File: src/rtl/mem_pkg.sv
// Shared types and constants for the data_memory arbiter.
// Holds the address/data widths, the frame-buffer depth, the response tag carried
// through the read pipeline, and an address range helper.
package mem_pkg;

  localparam int unsigned ADDR_W    = 19;
  localparam int unsigned DATA_W    = 8;
  localparam int unsigned MEM_DEPTH = 307200;  // one 640x480 byte frame

  typedef logic [ADDR_W-1:0] addr_t;
  typedef logic [DATA_W-1:0] data_t;

  // Per-read bookkeeping that travels alongside the memory read latency.
  typedef struct packed {
    logic valid;  // a granted read occupies this slot
    logic id;     // issuing port (0 = load/store unit, 1 = frame streamer)
    logic oor;    // address was out of range; data must be suppressed
  } rsp_tag_t;

  // Unsigned compare widened to 32 bits so that depth may equal 2**ADDR_W.
  function automatic logic addr_in_range(addr_t addr, int unsigned depth);
    return {{(32 - ADDR_W){1'b0}}, addr} < depth;
  endfunction

endpackage

File: src/rtl/rsp_pipe.sv
// Response tag delay line for the data_memory arbiter.
// Delays each issued tag by STAGES cycles so it lines up with the memory read data.
// Ports:
//   clk     - clock, rising edge
//   rst_n   - asynchronous active-low clear; discards all in-flight tags
//   tag_in  - tag entering stage 0 at the end of the grant cycle
//   tag_out - tag leaving the last stage (valid in grant cycle + STAGES)
module rsp_pipe
  import mem_pkg::*;
#(
  parameter int unsigned STAGES = 2
) (
  input  logic     clk,
  input  logic     rst_n,
  input  rsp_tag_t tag_in,
  output rsp_tag_t tag_out
);

  rsp_tag_t [STAGES-1:0] stage_q;
  rsp_tag_t [STAGES-1:0] stage_d;

  always_comb begin
    stage_d    = stage_q;
    stage_d[0] = tag_in;
    for (int unsigned i = 1; i < STAGES; i++) begin
      stage_d[i] = stage_q[i-1];
    end
  end

  always_ff @(posedge clk or negedge rst_n) begin
    if (!rst_n) begin
      stage_q <= '0;
    end else begin
      stage_q <= stage_d;
    end
  end

  assign tag_out = stage_q[STAGES-1];

endmodule

File: src/rtl/data_mem_arbiter.sv
// Two-port round-robin arbiter in front of the single-port data_memory.
// Port 0 is the processor load/store unit, port 1 the frame streaming reader/writer.
// One access is granted per cycle; on contention the port not granted last wins.
// Out-of-range writes are dropped (err pulses with gnt); out-of-range reads are still
// issued to keep latency fixed but return rdata=0 with err=1.
// Ports:
//   clk, rst_n                    - clock and asynchronous active-low reset
//   pN_req/we/addr/wdata          - request from port N, held until pN_gnt
//   pN_gnt                        - single-cycle grant, combinational from req
//   pN_rvalid/rdata/err           - read response, RD_LAT cycles after the grant
//   mem_address/mem_wren/mem_data - registered command to data_memory
//   mem_q                         - data_memory read data
module data_mem_arbiter
  import mem_pkg::*;
#(
  parameter int unsigned DEPTH  = MEM_DEPTH,
  parameter int unsigned RD_LAT = 2
) (
  input  logic              clk,
  input  logic              rst_n,

  input  logic              p0_req,
  input  logic              p0_we,
  input  logic [ADDR_W-1:0] p0_addr,
  input  logic [DATA_W-1:0] p0_wdata,
  output logic              p0_gnt,
  output logic              p0_rvalid,
  output logic [DATA_W-1:0] p0_rdata,
  output logic              p0_err,

  input  logic              p1_req,
  input  logic              p1_we,
  input  logic [ADDR_W-1:0] p1_addr,
  input  logic [DATA_W-1:0] p1_wdata,
  output logic              p1_gnt,
  output logic              p1_rvalid,
  output logic [DATA_W-1:0] p1_rdata,
  output logic              p1_err,

  output logic [ADDR_W-1:0] mem_address,
  output logic              mem_wren,
  output logic [DATA_W-1:0] mem_data,
  input  logic [DATA_W-1:0] mem_q
);

  logic     last_q, last_d;
  addr_t    mem_address_q, mem_address_d;
  data_t    mem_data_q, mem_data_d;
  logic     mem_wren_q, mem_wren_d;

  logic     gnt0, gnt1, any_gnt;
  logic     win_id, win_we, in_range, oor_wr;
  addr_t    win_addr;
  data_t    win_wdata;
  rsp_tag_t tag_in, tag_out;
  logic     rsp0, rsp1;

  // Grants are gated by rst_n so that nothing is granted while reset is held.
  always_comb begin
    gnt0 = 1'b0;
    gnt1 = 1'b0;
    if (rst_n) begin
      if (p0_req && p1_req) begin
        gnt0 = last_q;
        gnt1 = !last_q;
      end else begin
        gnt0 = p0_req;
        gnt1 = p1_req;
      end
    end
  end

  assign any_gnt   = gnt0 | gnt1;
  assign win_id    = gnt1;
  assign win_we    = win_id ? p1_we    : p0_we;
  assign win_addr  = win_id ? p1_addr  : p0_addr;
  assign win_wdata = win_id ? p1_wdata : p0_wdata;
  assign in_range  = addr_in_range(win_addr, DEPTH);
  assign oor_wr    = any_gnt & win_we & !in_range;

  // Issue path and response tag; address/data hold while idle, wren never does.
  always_comb begin
    last_d        = last_q;
    mem_address_d = mem_address_q;
    mem_data_d    = mem_data_q;
    mem_wren_d    = 1'b0;
    tag_in        = '0;
    if (any_gnt) begin
      last_d        = win_id;
      mem_address_d = win_addr;
      mem_data_d    = win_wdata;
      mem_wren_d    = win_we & in_range;
      if (!win_we) begin
        tag_in.valid = 1'b1;
        tag_in.id    = win_id;
        tag_in.oor   = !in_range;
      end
    end
  end

  always_ff @(posedge clk or negedge rst_n) begin
    if (!rst_n) begin
      last_q        <= 1'b1;
      mem_address_q <= '0;
      mem_data_q    <= '0;
      mem_wren_q    <= 1'b0;
    end else begin
      last_q        <= last_d;
      mem_address_q <= mem_address_d;
      mem_data_q    <= mem_data_d;
      mem_wren_q    <= mem_wren_d;
    end
  end

  rsp_pipe #(
    .STAGES (RD_LAT)
  ) u_rsp_pipe (
    .clk     (clk),
    .rst_n   (rst_n),
    .tag_in  (tag_in),
    .tag_out (tag_out)
  );

  assign rsp0 = tag_out.valid & !tag_out.id;
  assign rsp1 = tag_out.valid &  tag_out.id;

  always_comb begin
    p0_gnt    = gnt0;
    p1_gnt    = gnt1;
    p0_rvalid = rsp0;
    p1_rvalid = rsp1;
    p0_rdata  = (rsp0 && !tag_out.oor) ? mem_q : '0;
    p1_rdata  = (rsp1 && !tag_out.oor) ? mem_q : '0;
    // err covers both a suppressed read response and a dropped write at grant time.
    p0_err    = (rsp0 & tag_out.oor) | (gnt0 & oor_wr);
    p1_err    = (rsp1 & tag_out.oor) | (gnt1 & oor_wr);
  end

  assign mem_address = mem_address_q;
  assign mem_wren    = mem_wren_q;
  assign mem_data    = mem_data_q;

endmodule

File: config.mk
export PLATFORM = asap7
export DESIGN_NAME = data_mem_arbiter
export DESIGN_NICKNAME = d
export VERILOG_FILES = /design/src/rtl/mem_pkg.sv /design/src/rtl/rsp_pipe.sv /design/src/rtl/data_mem_arbiter.sv
export SDC_FILE = /design/constraint.sdc
export NUM_CORES = 1
export LEC_CHECK = 0
export BUFFER_PORTS_ARGS = -buffer_cell BUFx2_ASAP7_75t_R
export CAP_MARGIN = 15
export CORE_ASPECT_RATIO = 1.2
export CORE_MARGIN = 1.5
export CORE_UTILIZATION = 40
export CORNER = TC
export DETAILED_ROUTE_END_ITERATION = 7
export HOLD_SLACK_MARGIN = 8.0
export PLACE_DENSITY = 0.71
export SYNTH_ARGS = -nofsm -noshare
export SYNTH_HDL_FRONTEND = slang
export SYNTH_SLANG_ARGS = --single-unit
export TNS_END_PERCENT = 10
File: constraint.sdc
# times in ps, capacitances in fF
create_clock -name clk -period 300 [get_ports clk]
set_clock_uncertainty 10 [all_clocks]
set_input_delay 15 -clock clk [delete_from_list [all_inputs] [get_ports clk]]
set_output_delay 15 -clock clk [all_outputs]
set_load 0.5 [all_outputs]
File: asap7_excerpts/config.mk
# Excerpt of asap7/config.mk
# A value set with ?= is a default, which the design's own settings replace.
export DONT_USE_CELLS          = *x1p*_ASAP7* *xp*_ASAP7*
export DONT_USE_CELLS          += SDF* ICG*
export IO_PLACER_H             ?= M4
export IO_PLACER_V             ?= M5
export PLACE_DENSITY ?= 0.60
export MIN_ROUTING_LAYER       ?= M2
export MIN_CLK_ROUTING_LAYER   ?= M4
export MAX_ROUTING_LAYER       ?= M7
File: asap7_excerpts/tech.lef
# Excerpt of asap7/lef/asap7_tech_1x_201209.lef
LAYER M1
  TYPE ROUTING ;
  DIRECTION VERTICAL ;
  PITCH 0.036 ;
  WIDTH 0.018 ;
END M1
LAYER M2
  TYPE ROUTING ;
  DIRECTION HORIZONTAL ;
  WIDTH 0.018 ;
  PITCH 0.045 0.036 ;
END M2
LAYER M3
  TYPE ROUTING ;
  DIRECTION VERTICAL ;
  PITCH 0.036 ;
  WIDTH 0.018 ;
END M3
LAYER M4
  TYPE ROUTING ;
  DIRECTION HORIZONTAL ;
  PITCH 0.048 ;
  WIDTH 0.024 ;
END M4
LAYER M5
  TYPE ROUTING ;
  DIRECTION VERTICAL ;
  PITCH 0.048 ;
  WIDTH 0.024 ;
END M5
LAYER M6
  TYPE ROUTING ;
  DIRECTION HORIZONTAL ;
  PITCH 0.064 ;
  WIDTH 0.032 ;
END M6
LAYER M7
  TYPE ROUTING ;
  DIRECTION VERTICAL ;
  PITCH 0.064 ;
  WIDTH 0.032 ;
  TYPE ROUTING ;
  DIRECTION VERTICAL ;
END M7
# Excerpt of asap7/lef/asap7sc7p5t_28_R_1x_220121a.lef
SITE asap7sc7p5t
  CLASS CORE ;
  SIZE 0.054 BY 0.270 ;
END asap7sc7p5t
File: asap7_excerpts/setRC.tcl
# Excerpt of asap7/setRC.tcl
# kohm/um and fF/um, for estimates until the routed wires are extracted.
set_layer_rc -layer M2 -resistance 4.62311E-02 -capacitance 1.84542E-01
set_layer_rc -layer M3 -resistance 3.63251E-02 -capacitance 1.53955E-01
set_layer_rc -layer M4 -resistance 2.03083E-02 -capacitance 1.89434E-01
set_layer_rc -layer M5 -resistance 1.93005E-02 -capacitance 1.71593E-01
set_layer_rc -layer M6 -resistance 1.18619E-02 -capacitance 1.76146E-01
set_layer_rc -layer M7 -resistance 1.25311E-02 -capacitance 1.47030E-01
set_wire_rc -signal -resistance 3.23151E-02 -capacitance 1.73323E-01
set_wire_rc -clock -resistance 5.13971E-02 -capacitance 1.44549E-01
File: asap7_excerpts/cells.lib
/* Excerpt of the cell library that the flow read, with its values unchanged. Cells: for some kinds
   of gate, the type with the most total area after synthesis (run 1). Some cells of the worst setup
   path after synthesis (run 1) are included. Some of that path's arcs have their delay table, with
   only the index points near the path's slews and loads. Of an arc's conditions, only those that
   set its delay on the path are kept. Units and nominal conditions, the same in each file, are
   given once. Other cells, attributes and tables are omitted. */
/* asap7/lib/NLDM/asap7sc7p5t_AO_RVT_TT_nldm_211120.lib.gz */
library (asap7sc7p5t_AO_RVT_TT_nldm_211120) {
  delay_model : table_lookup;
  capacitive_load_unit (1,ff);
  leakage_power_unit : "1pW";
  time_unit : "1ps";
  voltage_unit : "1V";
  nom_temperature : 25;
  nom_voltage : 0.7;
  operating_conditions (PVT_0P7V_25C) {
    process : 1;
    temperature : 25;
    voltage : 0.7;
  }
  lu_table_template (delay_template_7x7_x1) {
    variable_1 : input_net_transition;
    variable_2 : total_output_net_capacitance;
  }
  cell (AO21x1_ASAP7_75t_R) {
    area : 0.08748;
    pin (Y) {
      direction : output;
      function : "(A1 * A2) + (B)";
      timing () {
        related_pin : "B";
        timing_sense : positive_unate;
        timing_type : combinational;
        when : "(!A1 * A2)";
        cell_fall (delay_template_7x7_x1) {
          index_1 ("10, 20");
          index_2 ("0.72, 1.44");
          values ( \
            "22.0584, 25.1099", \
            "24.6174, 27.6486" \
          );
        }
      }
    }
    pin (A1) {
      direction : input;
      capacitance : 0.556025;
    }
    pin (A2) {
      direction : input;
      capacitance : 0.57002;
    }
    pin (B) {
      direction : input;
      capacitance : 0.570737;
    }
  }
  cell (AO21x2_ASAP7_75t_R) {
    area : 0.10206;
    pin (Y) {
      direction : output;
      function : "(A1 * A2) + (B)";
      timing () {
        related_pin : "A1";
        timing_sense : positive_unate;
        timing_type : combinational;
        cell_fall (delay_template_7x7_x1) {
          index_1 ("10, 20");
          index_2 ("1.44, 2.88, 5.76");
          values ( \
            "25.6917, 29.1681, 34.9186", \
            "28.9825, 32.4551, 38.2093" \
          );
        }
      }
    }
    pin (A1) {
      direction : input;
      capacitance : 0.556339;
    }
    pin (A2) {
      direction : input;
      capacitance : 0.5718;
    }
    pin (B) {
      direction : input;
      capacitance : 0.572446;
    }
  }
  cell (AO32x1_ASAP7_75t_R) {
    area : 0.11664;
    pin (Y) {
      direction : output;
      function : "(A1 * A2 * A3) + (B1 * B2)";
      timing () {
        related_pin : "A3";
        timing_sense : positive_unate;
        timing_type : combinational;
        when : "(A1 * A2 * B1 * !B2)";
        cell_fall (delay_template_7x7_x1) {
          index_1 ("20, 40, 80");
          index_2 ("0.72, 1.44");
          values ( \
            "33.9202, 37.3671", \
            "39.0819, 42.5311", \
            "47.4396, 51.0664" \
          );
        }
      }
    }
    pin (A1) {
      direction : input;
      capacitance : 0.502399;
    }
    pin (A2) {
      direction : input;
      capacitance : 0.416872;
    }
    pin (A3) {
      direction : input;
      capacitance : 0.465327;
    }
    pin (B1) {
      direction : input;
      capacitance : 0.443051;
    }
    pin (B2) {
      direction : input;
      capacitance : 0.401133;
    }
  }
}
/* asap7/lib/NLDM/asap7sc7p5t_INVBUF_RVT_TT_nldm_220122.lib.gz */
library (asap7sc7p5t_INVBUF_RVT_TT_nldm_211120) {
  lu_table_template (delay_template_7x7_x1) {
    variable_1 : input_net_transition;
    variable_2 : total_output_net_capacitance;
  }
  cell (BUFx6f_ASAP7_75t_R) {
    area : 0.1458;
    pin (Y) {
      direction : output;
      function : "A";
      timing () {
        related_pin : "A";
        timing_sense : positive_unate;
        timing_type : combinational;
        cell_fall (delay_template_7x7_x1) {
          index_1 ("10, 20, 40");
          index_2 ("2.88, 5.76");
          values ( \
            "17.6858, 19.9362", \
            "21.2604, 23.4789", \
            "27.2737, 29.6023" \
          );
        }
      }
    }
    pin (A) {
      direction : input;
      capacitance : 1.20287;
    }
  }
  cell (INVx1_ASAP7_75t_R) {
    area : 0.04374;
    pin (Y) {
      direction : output;
      function : "!A";
      timing () {
        related_pin : "A";
        timing_sense : negative_unate;
        timing_type : combinational;
        cell_fall (delay_template_7x7_x1) {
          index_1 ("40, 80");
          index_2 ("0.72, 1.44");
          values ( \
            "13.269, 17.8226", \
            "17.3575, 23.7179" \
          );
        }
      }
    }
    pin (A) {
      direction : input;
      capacitance : 0.619928;
    }
  }
}
/* asap7/lib/NLDM/asap7sc7p5t_OA_RVT_TT_nldm_211120.lib.gz */
library (asap7sc7p5t_OA_RVT_TT_nldm_211120) {
  cell (OA21x2_ASAP7_75t_R) {
    area : 0.10206;
    leakage_power () {
      value : 177.822;
    }
    pin (Y) {
      direction : output;
      function : "(A1 * B) + (A2 * B)";
    }
    pin (A1) {
      direction : input;
      capacitance : 0.554684;
    }
    pin (A2) {
      direction : input;
      capacitance : 0.584891;
    }
    pin (B) {
      direction : input;
      capacitance : 0.572654;
    }
  }
}
/* asap7/lib/NLDM/asap7sc7p5t_SEQ_RVT_TT_nldm_220123.lib */
library (asap7sc7p5t_SEQ_RVT_TT_nldm_220123) {
  lu_table_template (delay_template_7x7) {
    variable_1 : input_net_transition;
    variable_2 : total_output_net_capacitance;
  }
  cell (DFFASRHQNx1_ASAP7_75t_R) {
    area : 0.37908;
    leakage_power () {
      value : 288.555;
    }
    pin (QN) {
      direction : output;
      function : "IQN";
      timing () {
        related_pin : "CLK";
        timing_sense : non_unate;
        timing_type : rising_edge;
        cell_rise (delay_template_7x7) {
          index_1 ("5, 10, 20");
          index_2 ("2.88, 5.76");
          values ( \
            "65.0016, 79.1087", \
            "66.7304, 80.8384", \
            "70.0939, 84.197" \
          );
        }
      }
    }
    pin (CLK) {
      direction : input;
      capacitance : 0.462899;
    }
    pin (D) {
      direction : input;
      capacitance : 0.561679;
    }
    pin (RESETN) {
      direction : input;
      capacitance : 0.73979;
    }
    pin (SETN) {
      direction : input;
      capacitance : 1.07945;
    }
    ff (IQN,IQNN) {
      clear : "!SETN";
      clocked_on : "CLK";
      next_state : "!D";
      preset : "!RESETN";
    }
  }
}
/* asap7/lib/NLDM/asap7sc7p5t_SIMPLE_RVT_TT_nldm_211120.lib.gz */
library (asap7sc7p5t_SIMPLE_RVT_TT_nldm_211120) {
  cell (AND2x2_ASAP7_75t_R) {
    area : 0.08748;
    leakage_power () {
      value : 149.786;
    }
    pin (Y) {
      direction : output;
      function : "(A * B)";
    }
    pin (A) {
      direction : input;
      capacitance : 0.483326;
    }
    pin (B) {
      direction : input;
      capacitance : 0.526322;
    }
  }
}
* Use of the excerpt's cells after synthesis (run 1)
** Cells by type
- DFFASRHQNx1 :: count 35, area of all instances 13.268 µm²
- AND2x2 :: count 66, area of all instances 5.774 µm²
- OA21x2 :: count 29, area of all instances 2.960 µm²
- INVx1 :: count 34, area of all instances 1.487 µm²
- AO21x1 :: count 5, area of all instances 0.437 µm²
- AO32x1 :: count 3, area of all instances 0.350 µm²
- BUFx6f :: count 2, area of all instances 0.292 µm²
- AO21x2 :: count 1, area of all instances 0.102 µm²
- other types (13) :: count 64, area of all instances 5.715 µm²
- all cells :: count 239, area of all instances 30.385 µm²

* Slew, load and delay along the worst setup path after synthesis (run 1)
Ideal clock, no wire load.
** Launch
- Kind :: flip-flop to output port
- Clock arrival at the launching flip-flop :: 0.0 ps
** Arcs
- DFFASRHQNx1 :: arc CLK -> QN, edge in and out rise -> rise, input slew 0.0 ps, load capacitance 3.26 fF, cell delay 65.1 ps
- INVx1 :: arc A -> Y, edge in and out rise -> fall, input slew 42.4 ps, load capacitance 1.37 fF, cell delay 17.7 ps
- AO21x2 :: arc A1 -> Y, edge in and out fall -> fall, input slew 19.4 ps, load capacitance 4.52 fF, cell delay 35.5 ps
- BUFx6f :: arc A -> Y, edge in and out fall -> fall, input slew 21.4 ps, load capacitance 5.31 fF, cell delay 23.6 ps
- AO21x1 :: arc B -> Y, edge in and out fall -> fall, input slew 10.9 ps, load capacitance 0.44 fF, cell delay 21.1 ps
- AO32x1 :: arc B1 -> Y, edge in and out fall -> fall, input slew 8.1 ps, load capacitance 2.45 fF, cell delay 36.5 ps
- AO32x1 :: arc A3 -> Y, edge in and out fall -> fall, input slew 23.0 ps, load capacitance 0.50 fF, cell delay 33.6 ps
** End of the path
- Data arrival time :: 233.2 ps
- Data required time :: 275.0 ps
- Path slack :: 41.8 ps

==> results of run 1 <==
layer usage:
layer,routed length [µm],vias up
M1,-,1098
M2,283,1381
M3,397,208
M4,96,66
M5,68,0
M6,0,0
M7,0,-
worst min path at each step:
stage	from	endpoint	slack, ps	cells past startpoint
after floorplan	rst_n	last_q$_DFFE_PN1P_	-22	0
after global placement	p1_we	u_rsp_pipe.stage_d[4]$_DFF_PN0_	23	2
after detailed placement	p1_we	u_rsp_pipe.stage_d[4]$_DFF_PN0_	24	2
after CTS	p0_addr[11]	mem_address[11]$_DFFE_PN0P_	8	4
after global routing	p0_wdata[2]	mem_data[2]$_DFFE_PN0P_	8	4
final	p0_we	mem_wren$_DFF_PN0_	10	5
cell type report:
type | instances | area, µm²
clock buffer | 8 | 0.787
multi-input combinational | 156 | 14.5
fill | 441 | 27.3
tie | 35 | 1.53
inverter | 35 | 1.56
tap | 68 | 1.98
timing repair buffer | 160 | 12.0
sequential | 35 | 13.3
sequential cells by signal, indices dropped and copies added, names as in the netlist:
signal / flops
u_rsp_pipe.stage_d: 3
mem_data: 8
mem_address: 19
last_q: 1
u_rsp_pipe.tag_out: 3
mem_wren: 1
Yosys cell counts (2+ instances only):
library cell             count
AND2x2_ASAP7_75t_R          66
DFFASRHQNx1_ASAP7_75t_R     35
INVx1_ASAP7_75t_R           34
OA21x2_ASAP7_75t_R          29
OR3x1_ASAP7_75t_R           27
AND3x1_ASAP7_75t_R           9
BUFx2_ASAP7_75t_R            9
AO21x1_ASAP7_75t_R           5
OR2x2_ASAP7_75t_R            4
AO32x1_ASAP7_75t_R           3
NAND2x1_ASAP7_75t_R          3
NOR2x1_ASAP7_75t_R           3
AOI211x1_ASAP7_75t_R         2
AOI21x1_ASAP7_75t_R          2
BUFx6f_ASAP7_75t_R           2
where the power goes:
part / total, mW / switching, mW / leakage [nW] / internal (mW)
combinational: 0.132 / 0.0549 / 28.6 / 0.0766
clock: 0.0859 / 0.0435 / 0.887 / 0.0424
sequential: 0.141 / 0.00617 / 6.27 / 0.135
total: 0.358 / 0.105 / 35.8 / 0.254
worst max-delay path: stages, from the launching register on:
cell	delay (ps)
DFFASRHQNx1_ASAP7_75t_R	64
INVx1_ASAP7_75t_R	14
AO21x2_ASAP7_75t_R	32
BUFx6f_ASAP7_75t_R	21
AO21x1_ASAP7_75t_R	21
AO32x1_ASAP7_75t_R	37
AO32x1_ASAP7_75t_R	31
BUFx3_ASAP7_75t_R	18
timing repair:
item / CTS / global route
resized for setup: 5 / 0
setup buffers: 7 / 3
hold endpoints to repair: 40 / 9
setup endpoints to repair: 3 / 2
pin swaps: 5 / 2
hold buffers: 11 / 16
cloned: 0 / 0
through the flow:
stage	instances	instance area, µm²	setup slack [ps]	power [mW]	utilization, %
final	497	45.6	-16.4	0.358	62.6
after global routing	497	45.6	-29.5	0.372	62.6
after CTS	478	44.2	-19.2	0.356	60.6
after detailed placement	452	41.9	7.49	0.265	57.5
after global placement	452	41.9	11.3	0.264	57.5
after floorplan	273	31.9	41.8	0.217	-
logic make-up after synthesis:
logic type	count (synthesis)	share of synthesized area, %
other	1	0.144
buffers and inverters	47	8.49
AO/OA/AOI/OAI	43	15.0
flip-flops	35	43.7
AND/OR/NAND/NOR	113	32.7
placed cells by master, fill, tap and decap left out, types with 2 or more instances in the layout:
cell | netlist | layout
INVx1_ASAP7_75t_R | 34 | 34
OR3x1_ASAP7_75t_R | 27 | 27
BUFx3_ASAP7_75t_R | 1 | 17
OA21x2_ASAP7_75t_R | 29 | 29
DFFASRHQNx1_ASAP7_75t_R | 35 | 35
OR2x2_ASAP7_75t_R | 4 | 4
TIEHIx1_ASAP7_75t_R | 1 | 35
AND3x1_ASAP7_75t_R | 9 | 9
AND2x2_ASAP7_75t_R | 66 | 66
AOI211x1_ASAP7_75t_R | 2 | 2
NOR2x1_ASAP7_75t_R | 3 | 3
NAND2x1_ASAP7_75t_R | 3 | 3
AO21x1_ASAP7_75t_R | 5 | 5
BUFx8_ASAP7_75t_R | 0 | 2
AOI21x1_ASAP7_75t_R | 2 | 2
AO32x1_ASAP7_75t_R | 3 | 3
BUFx2_ASAP7_75t_R | 9 | 148
==> impl_summary.txt, run 1 <==
----------------------------------------------------
[Synthesis]
  Predominant post-synthesis flop cell ... DFFASRHQNx1_ASAP7_75t_R
  Cell count after synthesis ... 239
  Count of state elements after synthesis ... 35
  Dominant cells by area after synthesis ... DFFASRHQNx1_ASAP7_75t_R 44%, AND2x2_ASAP7_75t_R 19%, OA21x2_ASAP7_75t_R 9.7%
  Warnings, synthesis ... 1
  Synthesized cell area ... 30.4 µm²
  Library cell occupying the most area in the post-synthesis netlist ... DFFASRHQNx1_ASAP7_75t_R
  Mapped Avg Cell Area ... 0.127 µm²
  Distinct cells, synth ... 21
  Share of the synthesized area in the top cell type ... 43.7%
  Post-synthesis sequential area ratio ... 43.7%
  Fraction of registers with async set/reset ... 100%

[Route]
  DR vias ... 2753
  Routed Antenna Nets ... 0
  1st-pass router iterations ... 2
  Total length of routed wires ... 846 µm
  Wirelength per Cell ... 1.70 µm
  Detail-routed via count per cell ... 5.54
  DR DRC count ... 0
  Starting DRT DRC Count ... 52

[Setup path]
  CP Capture Point ... p1_err
  Launch point of the critical path ... last_q$_DFFE_PN1P_
  Data required, critical path ... 275 ps
  Reg-to-reg critical path endpoint ... mem_address[6]$_DFFE_PN0P_
  Crit path kind ... reg -> out
  Crit. End Element ... primary output
  Reg-to-reg slack, setup ... 16 ps
  Critical path startpoint category ... flop
  Reg2Reg Depth ... 9
  Highest fanout seen on the critical path ... 5
  Arrival time at the worst endpoint ... 291 ps
  Beginning of the worst register-to-register path ... last_q$_DFFE_PN1P_

[Timing]
  Highest clock rate ... 3.16 GHz
  Setup Total Neg Slack ... -32.7 ps
  Final setup vio count ... 2
  Final number of max-transition violations ... 0
  Max-slew headroom at the worst pin ... 61.0%
  Minimum hold slack ... 10.0 ps
  Final WS setup ... -16.4 ps
  RSZ-0062 raised after global routing ... true
  Slew @ Worst Pin ... 125 ps
  Final worst path period need ... 316 ps
  Final hold violation count ... 0
  Tcrit/Tclk final ... 105%

[Clock tree]
  Clock-pin slew on the worst setup and hold paths ... 32 ps
  Total number of clock tree sinks ... 35
  Clock tree root driver cell ... BUFx2_ASAP7_75t_R
  TritonCTS clock tree ... built
  Worst-skew pair later-pin latency ... 51 ps
  Buffers from clock root to sink, at most ... 2
  Clock buffer count from CTS ... 5
  H-tree level count ... 2

[Worst hold path]
  Hold crit path type ... in -> reg

[Placed design]
  Detailed placement HPWL ... 653 µm
  Number of port buffers ... 117
  Routability congestion estimate ... 0.535

[Run status]
  Failing checks ... setup timing
  Status ... finished, violations left

[Global route]
  Wire length of the first global-routing pass ... 1.30 mm
  Global routing usage on M3 ... 14.1%
  M4 Use GR ... 3.32%
  Remaining global-route overflow ... 0
  Via count of the first global-routing pass ... 2689
  Most used routing layer ... M3
  Largest net degree at the start of global routing ... 39
  GRT M2 Usage ... 13.9%
  Global-route usage over all layers ... 7.22%

[Die]
  Floorplan die area ... 137 µm²
  Std-Cell Core Area ... 72.9 µm²
  Die Y ... 12.5 µm
  Initial core utilization ... 41.7%
  Chip width ... 11.0 µm
  Num ports ... 118
  Placement row count ... 34

[Pwr]
  Total leakage power ... 35.8 nW
  Worst VDD drop ... 2.22 mV
  Power density normalized to cell area ... 7860 nW/µm²

[Layout]
  Synthesis-to-finish area growth ... 50.1%
  Share of post-route cells with drive strength above 1 ... 62.9%
  Post-layout net count ... 496
  Count of antenna diodes in the layout ... 0

[Job]
  Max Cap Viol ... 0

----------------------------------------------------
(Power assumes the default switching activity.)
==> run 2, diff against run 1 <==
Settings changed: CORE_UTILIZATION 40 to 35, PLACE_DENSITY 0.71 to not set.
==> run 2 against run 1 <==
The run still ends with setup timing unresolved. Sequential power about the same. Non-clock buffer count up 9. Sequential share of layout area down 0.46 points. Setup slack better by 4.4 ps. Via count up 4.2%. Routed wire length up 2.6%. Die area up 11%. Flip-flop and latch count unchanged. Total power up 0.71%. Fmax up 1.4%. Critical endpoint is now p0_err.
==> impl_summary.txt, run 2 (synthesized netlist as in run 1, its figures left out) <==
----------------------------------------------------
[Layout]
  Synthesis-to-finish area growth ... 52.5%
  Post-layout net count ... 505
  Commonest non-fill, non-tap cell in the layout ... BUFx2_ASAP7_75t_R
  Flip-flop count of the largest register, all copies and words added ... 19
  Highest-count cells in the layout ignoring fill and taps ... 159 x BUFx2_ASAP7_75t_R, 66 x AND2x2_ASAP7_75t_R, 35 x DFFASRHQNx1_ASAP7_75t_R, 35 x TIEHIx1_ASAP7_75t_R, 34 x INVx1_ASAP7_75t_R
  Count of antenna diodes in the layout ... 0
  Number of fill cells in the layout ... 524
  Final Non-Filler Cells ... 512
  Share of post-route cells with drive strength above 1 ... 63.7%

[Setup path]
  Data required, critical path ... 275 ps
  Critical path startpoint category ... flop
  Highest fanout seen on the critical path ... 5
  Crit. End Element ... primary output
  Arrival time at the worst endpoint ... 287 ps
  Beginning of the worst register-to-register path ... last_q$_DFFE_PN1P_
  Crit path kind ... reg -> out
  Launch point of the critical path ... last_q$_DFFE_PN1P_

[Run status]
  Failing checks ... setup timing
  Status ... finished, violations left

[Route]
  Total length of routed wires ... 868 µm
  DR DRC count ... 0
  Total length of routed M3 wires ... 404 µm
  Routed Antenna Nets ... 0
  DR vias ... 2868
  Wire length on M2 ... 293 µm
  Detail-routed via count per cell ... 5.60
  M4 layer wire length in the routed design ... 89 µm
  1st-pass router iterations ... 2
  Starting DRT DRC Count ... 32
  Wirelength per Cell ... 1.70 µm

[Worst hold path]
  Hold crit path type ... in -> reg
  Hold path startpoint ... p0_addr[1]

[Pwr]
  Total leakage power ... 36.3 nW
  Sum of internal, switching and leakage power ... 361 µW
  Worst VDD drop ... 2.11 mV
  Power density normalized to cell area ... 7790 nW/µm²

[Timing]
  Final hold violation count ... 0
  Highest clock rate ... 3.21 GHz
  Final worst path period need ... 312 ps
  Tcrit/Tclk final ... 104%
  Final WS setup ... -12.0 ps
  Slew @ Worst Pin ... 106 ps
  Final number of max-transition violations ... 0
  Max-slew headroom at the worst pin ... 66.9%
  Final setup vio count ... 2
  RSZ-0062 raised after global routing ... true

[Global route]
  Largest net degree at the start of global routing ... 32
  Remaining global-route overflow ... 0
  Via count of the first global-routing pass ... 2613
  Global-route usage over all layers ... 6.70%
  Wire length of the first global-routing pass ... 1.31 mm

[Clock tree]
  Worst-skew pair later-pin latency ... 50 ps
  H-tree level count ... 2
  TritonCTS clock tree ... built
  Total number of clock tree sinks ... 35
  Clock tree root driver cell ... BUFx2_ASAP7_75t_R
  Buffers from clock root to sink, at most ... 2
  Clock buffer count from CTS ... 5
  Clock-pin slew on the worst setup and hold paths ... 32 ps

[Placed design]
  Routability congestion estimate ... 0.522
  Placed cell count ... 461
  Detailed placement HPWL ... 671 µm
  Number of port buffers ... 117

[Die]
  Floorplan die area ... 152 µm²
  Initial core utilization ... 35.9%
  Std-Cell Core Area ... 84.7 µm²
  Num ports ... 118
  Chip width ... 11.5 µm
  Placement row count ... 37
  Die Y ... 13.2 µm

[Job]
  Max Cap Viol ... 0

----------------------------------------------------
-- run 2: changes by cell type in the layout (fill, tap and decap cells not counted) --
cell,previous run,this run
BUFx2_ASAP7_75t_R,148,159
BUFx3_ASAP7_75t_R,17,16
BUFx6f_ASAP7_75t_R,1,0
INVx2_ASAP7_75t_R,0,1
INVx3_ASAP7_75t_R,1,0
-- run 2: final timing paths --
check,endpoint,slack (ps),cells past startpoint
hold / removal,mem_address[1]$_DFFE_PN0P_,11,4
setup / recovery,p0_err,-12,7
min in group asynchronous,mem_data[0]$_DFFE_PN0P_,25,5
max in group asynchronous,mem_address[10]$_DFFE_PN0P_,216,4
setup reg to reg,mem_data[6]$_DFFE_PN0P_,12,9
hold reg to reg,u_rsp_pipe.tag_out[1]$_DFF_PN0_,36,1
-- run 2: worst max-delay path: stages (launching register included) --
cell                     delay (ps)
DFFASRHQNx1_ASAP7_75t_R          66
INVx1_ASAP7_75t_R                17
AO21x2_ASAP7_75t_R               29
INVx2_ASAP7_75t_R                11
AO21x1_ASAP7_75t_R               22
AO32x1_ASAP7_75t_R               39
AO32x1_ASAP7_75t_R               33
BUFx3_ASAP7_75t_R                19
-- run 2: layout make-up --
class | instances | area [µm²] | share of cell area [%]
multi-input combinational | 156 | 14.5 | 31.3
clock buffer | 8 | 0.787 | 1.70
timing repair buffer | 169 | 12.6 | 27.1
sequential | 35 | 13.3 | 28.6
tap | 74 | 2.16 | 4.66
tie | 35 | 1.53 | 3.30
inverter | 35 | 1.55 | 3.34
-- run 2: power by group --
part           leakage, nW  switching [mW]  internal, mW
logic                 29.2          0.0559        0.0786
clock network        0.887          0.0435        0.0424
registers             6.27         0.00568         0.135
total                 36.3           0.105         0.256
-- run 2: metal layers --
layer	global-route usage (%)	part of all wire, %
M7	0	0
M6	0	0
M5	4.48	9.3
M4	2.65	10
M3	12.3	47
M2	13.7	34
-- run 2: per-stage QoR --
| stage | setup WS, ps | setup TNS [ps] | utilization [%] | area [µm²] | hold WS (ps) |
|---|---|---|---|---|---|
| 2_1_floorplan | 41.8 | 0 | - | 31.9 | -21.7 |
| 4_1_cts | -12.7 | -25.0 | 52.4 | 44.4 | 8.83 |
| 3_3_place_gp | 42.9 | 0 | 50.0 | 42.3 | 8.85 |
| 5_1_grt | -23.8 | -45.8 | 54.7 | 46.3 | 7.98 |
| 6_report | -12.0 | -22.8 | 54.7 | 46.3 | 10.6 |
| 3_5_place_dp | 39.4 | 0 | 50.0 | 42.3 | 8.99 |
-- run 2: what timing repair did --
action,in CTS,in global routing
setup buffers,3,2
hold buffers,14,24
setup endpoints to repair,2,2
pin swaps,4,2
resized for setup,2,0
hold endpoints to repair,40,14
